[src/rtl/instr_fetch_decode.sv]
// Front-end stage: holds the PC, fetches one instruction word at a time over
// a variable-latency read port, decodes it and hands it to execute over a
// valid/ready handshake. Accepts PC redirects and stops after EXIT.
//
// state | meaning
// FETCH | mem_req issued for pc this cycle
// WAIT  | request outstanding, waiting for mem_valid
// HOLD  | decoded instruction presented, waiting for dec_ready
// DRAIN | discarding the response to a request made stale by a redirect
// HALT  | EXIT consumed, fetch stopped until rst
module instr_fetch_decode #(
  parameter int                ADDR_W   = 32,
  parameter logic [ADDR_W-1:0] RESET_PC = '0
) (
  input  logic              clk,
  input  logic              rst,
  output logic              mem_req,
  output logic [ADDR_W-1:0] mem_addr,
  input  logic [31:0]       mem_rdata,
  input  logic              mem_valid,
  output logic              dec_valid,
  input  logic              dec_ready,
  output logic [5:0]        dec_opcode,
  output logic [4:0]        dec_rc,
  output logic [4:0]        dec_ra,
  output logic [4:0]        dec_rb,
  output logic [31:0]       dec_lit,
  output logic [1:0]        dec_datatype,
  output logic [20:0]       dec_chars,
  output logic [2:0]        dec_class,
  output logic [ADDR_W-1:0] dec_pc,
  output logic [ADDR_W-1:0] dec_pc_plus4,
  input  logic              redirect_valid,
  input  logic [ADDR_W-1:0] redirect_pc,
  output logic              halted
);

  typedef enum logic [2:0] {
    S_FETCH = 3'd0,
    S_WAIT  = 3'd1,
    S_HOLD  = 3'd2,
    S_DRAIN = 3'd3,
    S_HALT  = 3'd4
  } state_t;

  localparam logic [2:0] C_NOOP    = 3'd0;
  localparam logic [2:0] C_ALU_REG = 3'd1;
  localparam logic [2:0] C_ALU_LIT = 3'd2;
  localparam logic [2:0] C_MEM     = 3'd3;
  localparam logic [2:0] C_CTRL    = 3'd4;
  localparam logic [2:0] C_DISP    = 3'd5;
  localparam logic [2:0] C_EXIT    = 3'd6;
  localparam logic [2:0] C_ILLEGAL = 3'd7;

  state_t            state, state_nxt;
  logic [ADDR_W-1:0] pc, pc_nxt;
  logic [ADDR_W-1:0] addr_q;
  logic [31:0]       ir;
  logic              dec_valid_nxt;
  logic              capture;
  logic [ADDR_W-1:0] pc_inc;
  logic [ADDR_W-1:0] redirect_aligned;

  assign pc_inc           = pc + ADDR_W'(4);
  assign redirect_aligned = redirect_pc & ~ADDR_W'(3);

  // Request port: the address follows pc only while requesting, otherwise it
  // holds the last issued address. Requests are suppressed while rst is high.
  always_comb begin
    mem_req  = (state == S_FETCH) && !rst;
    mem_addr = (state == S_FETCH) ? pc : addr_q;
    halted   = (state == S_HALT);
  end

  // Field decode straight from the held instruction word (all zero after reset).
  always_comb begin
    dec_opcode   = ir[31:26];
    dec_rc       = ir[25:21];
    dec_ra       = ir[20:16];
    dec_rb       = ir[15:11];
    dec_lit      = {{16{ir[15]}}, ir[15:0]};
    dec_datatype = ir[25:24];
    dec_chars    = ir[23:3];
  end

  // Opcode class; the 0x27/0x2F/0x37/0x3F holes in the ALU ranges are illegal.
  always_comb begin
    dec_class = C_ILLEGAL;
    if (ir[31:26] == 6'h00)
      dec_class = C_NOOP;
    else if (ir[31:26] == 6'h01)
      dec_class = C_EXIT;
    else if (ir[31:30] == 2'b10 && ir[28:26] != 3'b111)
      dec_class = C_ALU_REG;
    else if (ir[31:30] == 2'b11 && ir[28:26] != 3'b111)
      dec_class = C_ALU_LIT;
    else begin
      case (ir[31:26])
        6'h18, 6'h19, 6'h1F: dec_class = C_MEM;
        6'h1B, 6'h1C, 6'h1D: dec_class = C_CTRL;
        6'h1A, 6'h1E:        dec_class = C_DISP;
        default:             dec_class = C_ILLEGAL;
      endcase
    end
  end

  // Next-state logic; redirect outranks both mem_valid and dec_ready.
  always_comb begin
    state_nxt     = state;
    pc_nxt        = pc;
    dec_valid_nxt = dec_valid;
    capture       = 1'b0;
    case (state)
      S_FETCH: begin
        if (redirect_valid) begin
          pc_nxt    = redirect_aligned;
          state_nxt = S_DRAIN;
        end else begin
          state_nxt = S_WAIT;
        end
      end
      S_WAIT: begin
        if (redirect_valid) begin
          pc_nxt        = redirect_aligned;
          dec_valid_nxt = 1'b0;
          state_nxt     = mem_valid ? S_FETCH : S_DRAIN;
        end else if (mem_valid) begin
          capture       = 1'b1;
          pc_nxt        = pc_inc;
          dec_valid_nxt = 1'b1;
          state_nxt     = S_HOLD;
        end
      end
      S_HOLD: begin
        if (redirect_valid) begin
          pc_nxt        = redirect_aligned;
          dec_valid_nxt = 1'b0;
          state_nxt     = S_FETCH;
        end else if (dec_ready) begin
          dec_valid_nxt = 1'b0;
          state_nxt     = (dec_class == C_EXIT) ? S_HALT : S_FETCH;
        end
      end
      S_DRAIN: begin
        // A redirect landing together with the stale response still retires
        // it, otherwise the stage would wait forever for a second response.
        if (redirect_valid)
          pc_nxt = redirect_aligned;
        if (mem_valid)
          state_nxt = S_FETCH;
      end
      S_HALT: begin
        dec_valid_nxt = 1'b0;
      end
      default: begin
        state_nxt     = S_FETCH;
        dec_valid_nxt = 1'b0;
      end
    endcase
  end

  // State, PC, last address and decoded-instruction registers.
  always_ff @(posedge clk) begin
    if (rst) begin
      state        <= S_FETCH;
      pc           <= RESET_PC;
      addr_q       <= RESET_PC;
      dec_valid    <= 1'b0;
      ir           <= '0;
      dec_pc       <= '0;
      dec_pc_plus4 <= '0;
    end else begin
      state     <= state_nxt;
      pc        <= pc_nxt;
      dec_valid <= dec_valid_nxt;
      if (state == S_FETCH)
        addr_q <= pc;
      if (capture) begin
        ir           <= mem_rdata;
        dec_pc       <= pc;
        dec_pc_plus4 <= pc_inc;
      end
    end
  end

endmodule

[config.mk]
export PLATFORM = asap7
export DESIGN_NAME = instr_fetch_decode
export DESIGN_NICKNAME = d
export VERILOG_FILES = /design/src/rtl/instr_fetch_decode.sv
export SDC_FILE = /design/constraint.sdc
export NUM_CORES = 1
export LEC_CHECK = 0
export ABC_AREA = 0
export BUFFER_PORTS_ARGS = -buffer_cell BUFx3_ASAP7_75t_R
export CAP_MARGIN = 30
export CORE_MARGIN = 1
export CORE_UTILIZATION = 54
export CORNER = TC
export DETAILED_ROUTE_END_ITERATION = 8
export GPL_ROUTABILITY_DRIVEN = 0
export GPL_TIMING_DRIVEN = 0
export PLACE_DENSITY = 0.82
export SLEW_MARGIN = 10
export SYNTH_ARGS = -nofsm -noshare
export SYNTH_HDL_FRONTEND = slang
export SYNTH_SLANG_ARGS = --single-unit
export TNS_END_PERCENT = 1
[constraint.sdc]
# times in ps, capacitances in fF
create_clock -name clk -period 380 [get_ports clk]
set_clock_uncertainty 15 [all_clocks]
set_input_delay 19 -clock clk [delete_from_list [all_inputs] [get_ports clk]]
set_output_delay 19 -clock clk [all_outputs]
set_load 1 [all_outputs]
==> summary.txt, run 1 <==
Status
  • Status: finished clean

Placement
  • Post-place setup slack: -2.12 ps
  • Port Buffers: between 200 and 250
  • Dpl cells: ~1300
  • Post-detail-place hpwl: about 2400 um

Cells and area
  • Finished Layout Cells: 1518
  • NumNets Final: between 1000 and 1500
  • FILL cells: about 970
  • # diodes: 0
  • Layout cell share with drive strength beyond 1: 57.5%
  • Area Growth Syn to Fin: 37.3%
  • Util after Layout: about three quarters

Die
  • Num rows: between 50 and 60
  • Die height: 16.8 um
  • # IOs: between 200 and 250
  • Core area: about 210 um2
  • Starting Density: between 50% and 60%
  • Die W: 16.8 um
  • DIE AREA: about 280 um2

Setup path
  • Most frequent CP cell: BUFx2
  • Crit-path max FO: 10
  • Crit path launch type: flop
  • WS Path Type: reg2reg
  • Crit-path max cell delay: 82 ps
  • CP required: 443 ps
  • Delay-heaviest family, CP: buffers and inverters
  • CP cell instances: INVx2 -> AND5x1 -> BUFx2 -> BUFx2 -> NAND2x1 -> OA211x2
  • Worst setup EP type: flop
  • CP max-delay cell: AND5x1
  • WP data arrival: ~440 ps
  • CP Buf/Inv Count: 3

Clock network
  • CTS HTree Levels: 4
  • CTS root buf: BUFx4
  • Clk buf depth: 2
  • Clock slew at reported path FFs: 18 ps
  • Total CTS buffers: 17
  • Num Clock Sinks: around 160
  • Worst-skew pair later-pin latency: about 87 ps
  • CTS tree: done

Timing
  • Final WS setup: 3.70 ps
  • Minimum clock period after layout: approximately 380 ps
  • RSZ-0062 raised after global routing: true
  • Period utilisation layout: 99.0%
  • Max-slew violation count: 0
  • Final setup viols: 0
  • Peak Freq: 2.66 GHz
  • Slew headroom: between 60% and 70%
  • Setup_tns: 0 ps
  • Final hold vios: 0
  • Worst slew pin tran: around 120 ps

Yosys
  • Syn avg cell area: ~0.12 um2
  • Top-count cell post-synth: DFFHQNx1
  • Leading cell types by count after synthesis: 161 x DFFHQNx1, 120 x INVx1, 115 x BUFx2, 80 x NAND2x1, 80 x OA211x2
  • Fraction of registers with async set/reset: 0%
  • Gate Count Post-Synth: 951
  • Synth Flop Type: DFFHQNx1
  • Ys Warns: 1
  • Yosys reg bits: 161
  • Share of the synthesized area in the top cell type: between 30% and 40%
  • Seq/Total Area, Yosys: 39.7%
  • Number of distinct library cells after synthesis: 39
  • Post-synth top area cell: DFFHQNx1
  • Netlist Area Pre-Place: ~120 um2
  • Synth area leaders: DFFHQNx1 40%, OA211x2 7.9%, BUFx2 7.1%, NAND2x1 5.9%, AND2x2 4.8%

Power and ir drop
  • Maximum vdd drop: ~4.2 mV
  • Leak: roughly 170 nW
  • Pwr per Cell Area: 9690 mW/mm2

GRT
  • GRT Overall Usage: between 10 and 15%
  • Grt total ovfl: 0
  • Vias in the first global route: 9877
  • First-pass GRT wire length: 5070 um
  • Pin count of the biggest net entering global routing: 21

Drt
  • Drt first pass iters: 4
  • WL final: roughly 3400 um
  • Via count: ~11000
  • Via density: between 7 and 8
  • Per-cell routed wire length: ~2.2 um
  • DRT iter0 DRCs: about 270
  • Post-detailed-route count of antenna-violating nets: 0
  • Residual DRC: 0

Run
  • Max_cap viols: 0

Worst hold path
  • Hold crit path type: in2reg
-- cells by family after synthesis --
logic type	after synthesis	share of synthesized area, %
xor+xnor	12	1.64
flops	161	39.7
simple gates	309	23.9
buf+inv	244	12.3
other cells	1	0.0370
compound gates	224	22.5
-- timing repair --
action | CTS | global route
setup endpoints to repair | 50 | 26
resized for setup | 9 | 7
hold buffers | 170 | 13
setup buffers | 0 | 1
cloned | 0 | 1
hold endpoints to repair | 83 | 13
-- placed cells by master (no fill, tap or decap), types with 5 or more instances in the layout --
cell	instances
AOI211x1	11
XNOR2x2	10
AND3x1	22
OR5x1	6
OR4x1	18
OA21x2	23
DFFHQNx1	159
OA211x2	80
OA31x2	6
AND4x1	7
AO221x1	5
NOR2x1	22
AOI21x1	34
BUFx3	250
AND5x1	5
BUFx2	291
NAND2x1	80
OR3x1	37
OR2x2	38
AO21x1	34
AO32x1	12
BUFx10	18
AND2x2	65
INVx1	119
OAI21x1	11
-- power breakdown --
part           total [W]  internal (W)  switching (W)
sequential      0.000609      0.000579      0.0000298
combinational   0.000475      0.000258       0.000217
clock           0.000491      0.000279       0.000212
-- state kept, by name, summed over array words and instances (netlist names), named ones only --
| register | flops |
|---|---|
| addr_q | 32 |
| dec_pc | 30 |
| pc | 30 |
| state | 3 |
| dec_pc_plus4 | 30 |
| ir | 32 |
| dec_valid | 1 |
-- metrics by stage --
stage                     total power, W  hold WS (ps)  cell area, um2
after floorplan                 0.000900          17.7             118
after global placement           0.00105          35.5             143
after detailed placement         0.00105          36.1             143
after CTS                        0.00157        0.0453             161
after global routing             0.00161         0.233             163
final                            0.00157          2.51             163
-- final cells by class --
class | instances | area [um2] | share of cell area (%)
buffer | 124 | 9.56 | 5.88
inverter | 120 | 5.26 | 3.24
timing repair buffer | 424 | 34.5 | 21.2
sequential | 161 | 47.0 | 28.9
multi-input combinational | 545 | 56.8 | 34.9
tie | 4 | 0.175 | 0.108
clock inverter | 10 | 1.43 | 0.879
tap | 108 | 3.15 | 1.94
clock buffer | 22 | 4.77 | 2.93
-- metal layers --
metal | vias up | track usage, % | wire length, um
M3 | 997 | 28.8 | 1630
M5 | 2 | 3.63 | 114
M7 | - | 0 | 0
M1 | 4022 | - | -
M6 | 0 | 0 | 0
M2 | 5644 | 31.6 | 1160
M4 | 151 | 4.53 | 470
-- tightest hold or removal path, cell delays in order --
cell     delay (ps)
BUFx2            14
BUFx3            15
BUFx2            15
OR2x2            17
OA211x2          22
-- final timing paths --
| check | startpoint | to | slack (ps) | cells after the start |
|---|---|---|---|---|
| worst min-delay path | mem_rdata[4] | ir[4] | 3 | 5 |
| worst min register to register | addr_q[1] | addr_q[1] | 49 | 2 |
| worst max-delay path | state[0] | dec_pc[8] | 4 | 6 |
| worst max register to register | state[0] | dec_pc[8] | 4 | 6 |
No activity file was read; power rests on OpenSTA's default activity.
==> run 2, diff against run 1 <==
CAP_MARGIN = unset   (was 30)
CORE_MARGIN = 2.5   (was 1)
==> run 2 against run 1 <==
Net effect: non-clock buffer count fell by 8; fmax fell by 0.54%; clock power rose by 10%; routed wire length rose by 13%; first-iteration DRC count fell by 24%; clock-buffer cell count rose by 1; flip-flop and latch count did not move; critical path depth did not move; largest cell class unchanged; largest power group unchanged.
==> summary.txt, run 2 (same netlist as run 1, synthesis figures left out) <==
Setup path
  • Crit path launch type: flop
  • Most frequent CP cell: BUFx2
  • WP data arrival: about 440 ps
  • Crit-path max FO: 10
  • WS Path Type: reg2reg
  • CP required: 444 ps
  • Worst setup EP type: flop
  • CP max-delay cell: AND5x1
  • Reg2Reg Depth: 6
  • CP cell instances: INVx2 -> AND5x1 -> BUFx2 -> BUFx2 -> NAND2x1 -> OA211x2
  • Crit-path max cell delay: around 80 ps

Power and ir drop
  • Pwr per Cell Area: between 10000 and 15000 mW/mm2
  • Leak: between 150 and 200 nW
  • Maximum vdd drop: around 3.9 mV
  • Pwr Total: 0.00163 W

Clock network
  • Clk buf depth: 2
  • Worst-skew pair later-pin latency: 87 ps
  • CTS root buf: BUFx4
  • CTS tree: done
  • Total CTS buffers: 17
  • Num Clock Sinks: between 150 and 200
  • CTS HTree Levels: 4
  • Clock slew at reported path FFs: 18 ps

Cells and area
  • NumNets Final: roughly 1500
  • Area Growth Syn to Fin: 37.1%
  • Commonest cells after routing, fill and taps aside: 284 x BUFx2, 249 x BUFx3, 159 x DFFHQNx1
  • # diodes: 0
  • Util after Layout: 75.5%
  • Regs by FF count: addr_q x32, ir x32
  • Layout cell share with drive strength beyond 1: 57.3%
  • Commonest non-fill, non-tap cell in the layout: BUFx2

Timing
  • Final setup viols: 0
  • Peak Freq: between 2 and 3 GHz
  • Period utilisation layout: 99.6%
  • Minimum clock period after layout: roughly 380 ps
  • Max-slew violation count: 0
  • Hold_ws: 1.48 ps
  • Slew headroom: 63.4%
  • Final WS setup: between 1.5 and 2 ps
  • Final hold vios: 0
  • Worst slew pin tran: between 100 and 150 ps
  • RSZ-0062 raised after global routing: true

Drt
  • WL final: about 3800 um
  • Via count: between 10000 and 15000
  • Residual DRC: 0
  • Post-detailed-route count of antenna-violating nets: 0
  • DRT iter0 DRCs: between 200 and 250
  • Via density: between 7 and 8
  • Drt first pass iters: 4
  • Per-cell routed wire length: ~2.5 um

Placement
  • Port Buffers: between 200 and 250
  • Post-place setup slack: -1.77 ps
  • Post-detail-place hpwl: around 2800 um

Worst hold path
  • Hold Path Depth: 5
  • Hold crit path type: in2reg

Status
  • Status: finished clean

Die
  • Die W: 19.8 um
  • Starting Density: 55.1%
  • # IOs: roughly 250
  • Num rows: between 50 and 60
  • DIE AREA: ~390 um2
  • Core area: roughly 210 um2
  • Die height: a little under 20 um

Run
  • Max_cap viols: 0

GRT
  • GRT Overall Usage: between 10% and 20%
  • Vias in the first global route: a little under 10000
  • Grt total ovfl: 0
  • First-pass GRT wire length: 5530 um
  • Pin count of the biggest net entering global routing: 21
[run 2: final timing paths]
path	start	end	slack, ps
worst min register to register	dec_pc[25]	dec_pc[25]	44
worst max register to register	state[0]	dec_pc[24]	2
worst max-delay path	state[0]	dec_pc[24]	2
worst min-delay path	mem_rdata[25]	ir[25]	1
[run 2: worst max-delay path, delay by kind of cell, from the launching register on]
| kind | cells | cell delay [ps] |
|---|---|---|
| flip-flops | 1 | 77 |
| AO/OA/AOI/OAI | 1 | 40 |
| buffers and inverters | 3 | 132 |
| AND/OR/NAND/NOR | 2 | 102 |
[run 2: through the flow]
step | cells | instance area [um2] | setup TNS (ps)
final | 1510 | 162 | 0
after global routing | 1510 | 162 | -5.55
after CTS | 1503 | 162 | 0
after detailed placement | 1301 | 143 | -1.77
after global placement | 1301 | 143 | -4.32
after floorplan | 954 | 118 | 0
[run 2: area by class of cell]
type	count	area, um2
tie cells	4	0.175
clock buffers	23	5.53
plain buffers	124	9.56
fillers	984	52.7
flip-flops and latches	161	47.0
repair buffers	416	33.9
multi-input cells	545	56.8
inverters	120	5.26
well taps	108	3.15
clock inverters	9	0.904
[run 2: routing by layer]
layer  up-vias  routed length (um)  track usage, %
M7           -                   0               0
M6           0                   1               0
M5           2                 185            3.53
M4         159                 635            5.59
M3        1029                1770            22.2
M2        5659                1230            23.6
M1        4006                   -               -
[run 2: power by group]
part	total (W)	leakage (nW)	switching [W]	internal (W)
clock network	0.000540	9.63	0.000216	0.000324
logic	0.000479	122	0.000221	0.000257
registers	0.000609	35.9	0.0000302	0.000579
[run 2: what timing repair did]
item                                    in CTS  in global routing
gates cloned                                 0                  1
setup buffers                                0                  0
endpoints found under the hold margin       83                  6
pin swaps                                    0                  0
endpoints found under the setup margin      50                 32
gates resized for setup                      8                  9
hold buffers                               170                  6
==> run 3, diff against run 2 <==
RECOVER_POWER = 100   (was unset)
==> run 3 against run 2 <==
Net effect: fmax down 0.37%; combinational power down 3%; total power down 0.82%; core utilization down 1.0 points; cell area down 1.4%; hold slack better by 0.63 ps; sequential power about the same; register-to-register slack about the same; clock-buffer cell count unchanged; largest cell class unchanged; routed wire length up 0.10%; global-route usage unchanged; largest power group unchanged; critical endpoint unchanged; highest routed layer unchanged.
==> summary.txt, run 3 (same netlist as run 1, synthesis figures left out) <==
Setup path
  • CP cell instances: INVx2 -> AND5x1 -> BUFx2 -> BUFx2 -> NAND2x1 -> OA211x2
  • R2r startpoint: state[0]
  • RR Endpoint: dec_pc[24]
  • WP data arrival: between 400 and 500 ps
  • Crit-path max FO: 10
  • Most frequent CP cell: BUFx2
  • Delay-heaviest family, CP: buffers and inverters
  • Crit-path max cell delay: roughly 82 ps
  • Crit path launch type: flop
  • Worst setup EP type: flop
  • Reg2Reg Depth: 6
  • CP Buf/Inv Count: 3
  • R2R setup slack: approximately 0.26 ps
  • CP required: about 440 ps
  • WS Path Type: reg2reg
  • CP max-delay cell: AND5x1

Die
  • DIE AREA: ~390 um2
  • Starting Density: between 50% and 60%
  • Die W: roughly 20 um
  • Num rows: 54
  • Core area: between 200 and 250 um2
  • Die height: 19.8 um
  • # IOs: 247

Drt
  • Via density: 7.15
  • WL M3: approximately 1800 um
  • DRT iter0 DRCs: roughly 240
  • Per-cell routed wire length: between 2 and 3 um
  • Drt first pass iters: 4
  • Via count: roughly 11000
  • M4 Wirelength: roughly 640 um
  • WL final: roughly 3800 um
  • Post-detailed-route count of antenna-violating nets: 0
  • Residual DRC: 0
  • Routed length on M2: 1210 um

Status
  • Status: finished clean

Timing
  • Worst slew pin tran: 116 ps
  • Minimum clock period after layout: 380 ps
  • Max-slew violation count: 0
  • RSZ-0062 raised after global routing: true
  • Final setup viols: 0
  • Slew headroom: approximately 64%
  • Peak Freq: around 2.6 GHz
  • Setup_tns: 0 ps
  • Final WS setup: roughly 0.26 ps
  • Period utilisation layout: 99.9%
  • Final hold vios: 0

Power and ir drop
  • Maximum vdd drop: about 4 mV
  • Leak: ~160 nW
  • Pwr per Cell Area: roughly 10000 mW/mm2

GRT
  • Pin count of the biggest net entering global routing: 21
  • Grt total ovfl: 0
  • First-pass GRT wire length: approximately 5500 um
  • Vias in the first global route: 9803
  • GRT Overall Usage: between 10% and 20%

Placement
  • Port Buffers: ~240
  • Post-detail-place hpwl: 2780 um
  • Post-place setup slack: -1.77 ps

Worst hold path
  • Hold crit path type: in2reg
  • Min-delay src: mem_rdata[25]
  • Hold Path Depth: 5
  • Worst Hold Path EP: ir[25]

Clock network
  • Setup bufs post-CTS: 0
  • CTS tree: done
  • Clk buf depth: 2
  • Worst-skew pair later-pin latency: roughly 86 ps
  • CTS HTree Levels: 4
  • Num Clock Sinks: about 160
  • Clock slew at reported path FFs: about 18 ps
  • Total CTS buffers: 17
  • CTS root buf: BUFx4

Cells and area
  • Commonest cells after routing, fill and taps aside: 431 x BUFx2, 160 x DFFHQNx1, 119 x INVx1
  • NumNets Final: ~1500
  • FILL cells: around 1100
  • Commonest non-fill, non-tap cell in the layout: BUFx2
  • Util after Layout: 74.4%
  • Area Growth Syn to Fin: 35.2%
  • # diodes: 0
  • Layout cell share with drive strength beyond 1: 57.1%
  • Regs by FF count: addr_q x32, ir x32

Run
  • Max_cap viols: 0
==> run 3: per-layer routing <==
metal	track usage (%)	part of all wire [%]	vias up
M6	0	0.10	0
M7	0	0	-
M5	3.53	5.0	8
M4	5.59	17	172
M3	22.2	46	1028
M1	-	-	4006
M2	23.6	32	5583
==> run 3: power by group <==
part / switching [W] / leakage (nW) / internal [W] / total, W
combinational: 0.000220 / 113 / 0.000245 / 0.000466
clock: 0.000216 / 9.63 / 0.000324 / 0.000540
sequential: 0.0000301 / 35.9 / 0.000579 / 0.000609
==> run 3: cell type report <==
class	count	area, um2	area share (%)
tie	4	0.175	0.109
timing repair buffer	416	31.8	19.9
tap	108	3.15	1.97
inverter	120	5.26	3.29
buffer	124	9.51	5.94
sequential	161	47.0	29.4
multi-input combinational	545	56.7	35.5
clock inverter	9	0.904	0.565
clock buffer	23	5.53	3.45
==> run 3: worst max-delay path by stage <==
stage	startpoint	to	slack, ps	cells past startpoint
after global routing	state[0]	dec_pc[24]	-5	6
final	state[0]	dec_pc[24]	0.3	6
after global placement	state[0]	dec_pc[24]	-4	6
after CTS	state[2]	mem_addr[17]	2	7
after detailed placement	state[0]	dec_pc[24]	-2	6
after floorplan	pc[4]	dec_pc_plus4[28]	38	6
==> run 3: stage by stage <==
stage                     hold WS [ps]  std cells  area [um2]  total power [W]
after floorplan                   17.7        954         118         0.000900
after detailed placement          36.1       1301         143          0.00106
final                             2.11       1510         160          0.00161
after global placement            35.6       1301         143          0.00106
after CTS                        0.228       1503         162          0.00162
after global routing            -0.426       1510         160          0.00165
==> run 3: what timing repair did <==
item,CTS,global route
resized for setup,8,9
hold buffers,170,6
hold endpoints to repair,83,6
setup endpoints to repair,50,32
cloned,0,1
==> run 3: tightest hold or removal path, cell delays in order <==
cell and delay [ps]:
BUFx2 13, BUFx3 15, BUFx2 15, OR2x2 17
OA211x2 22
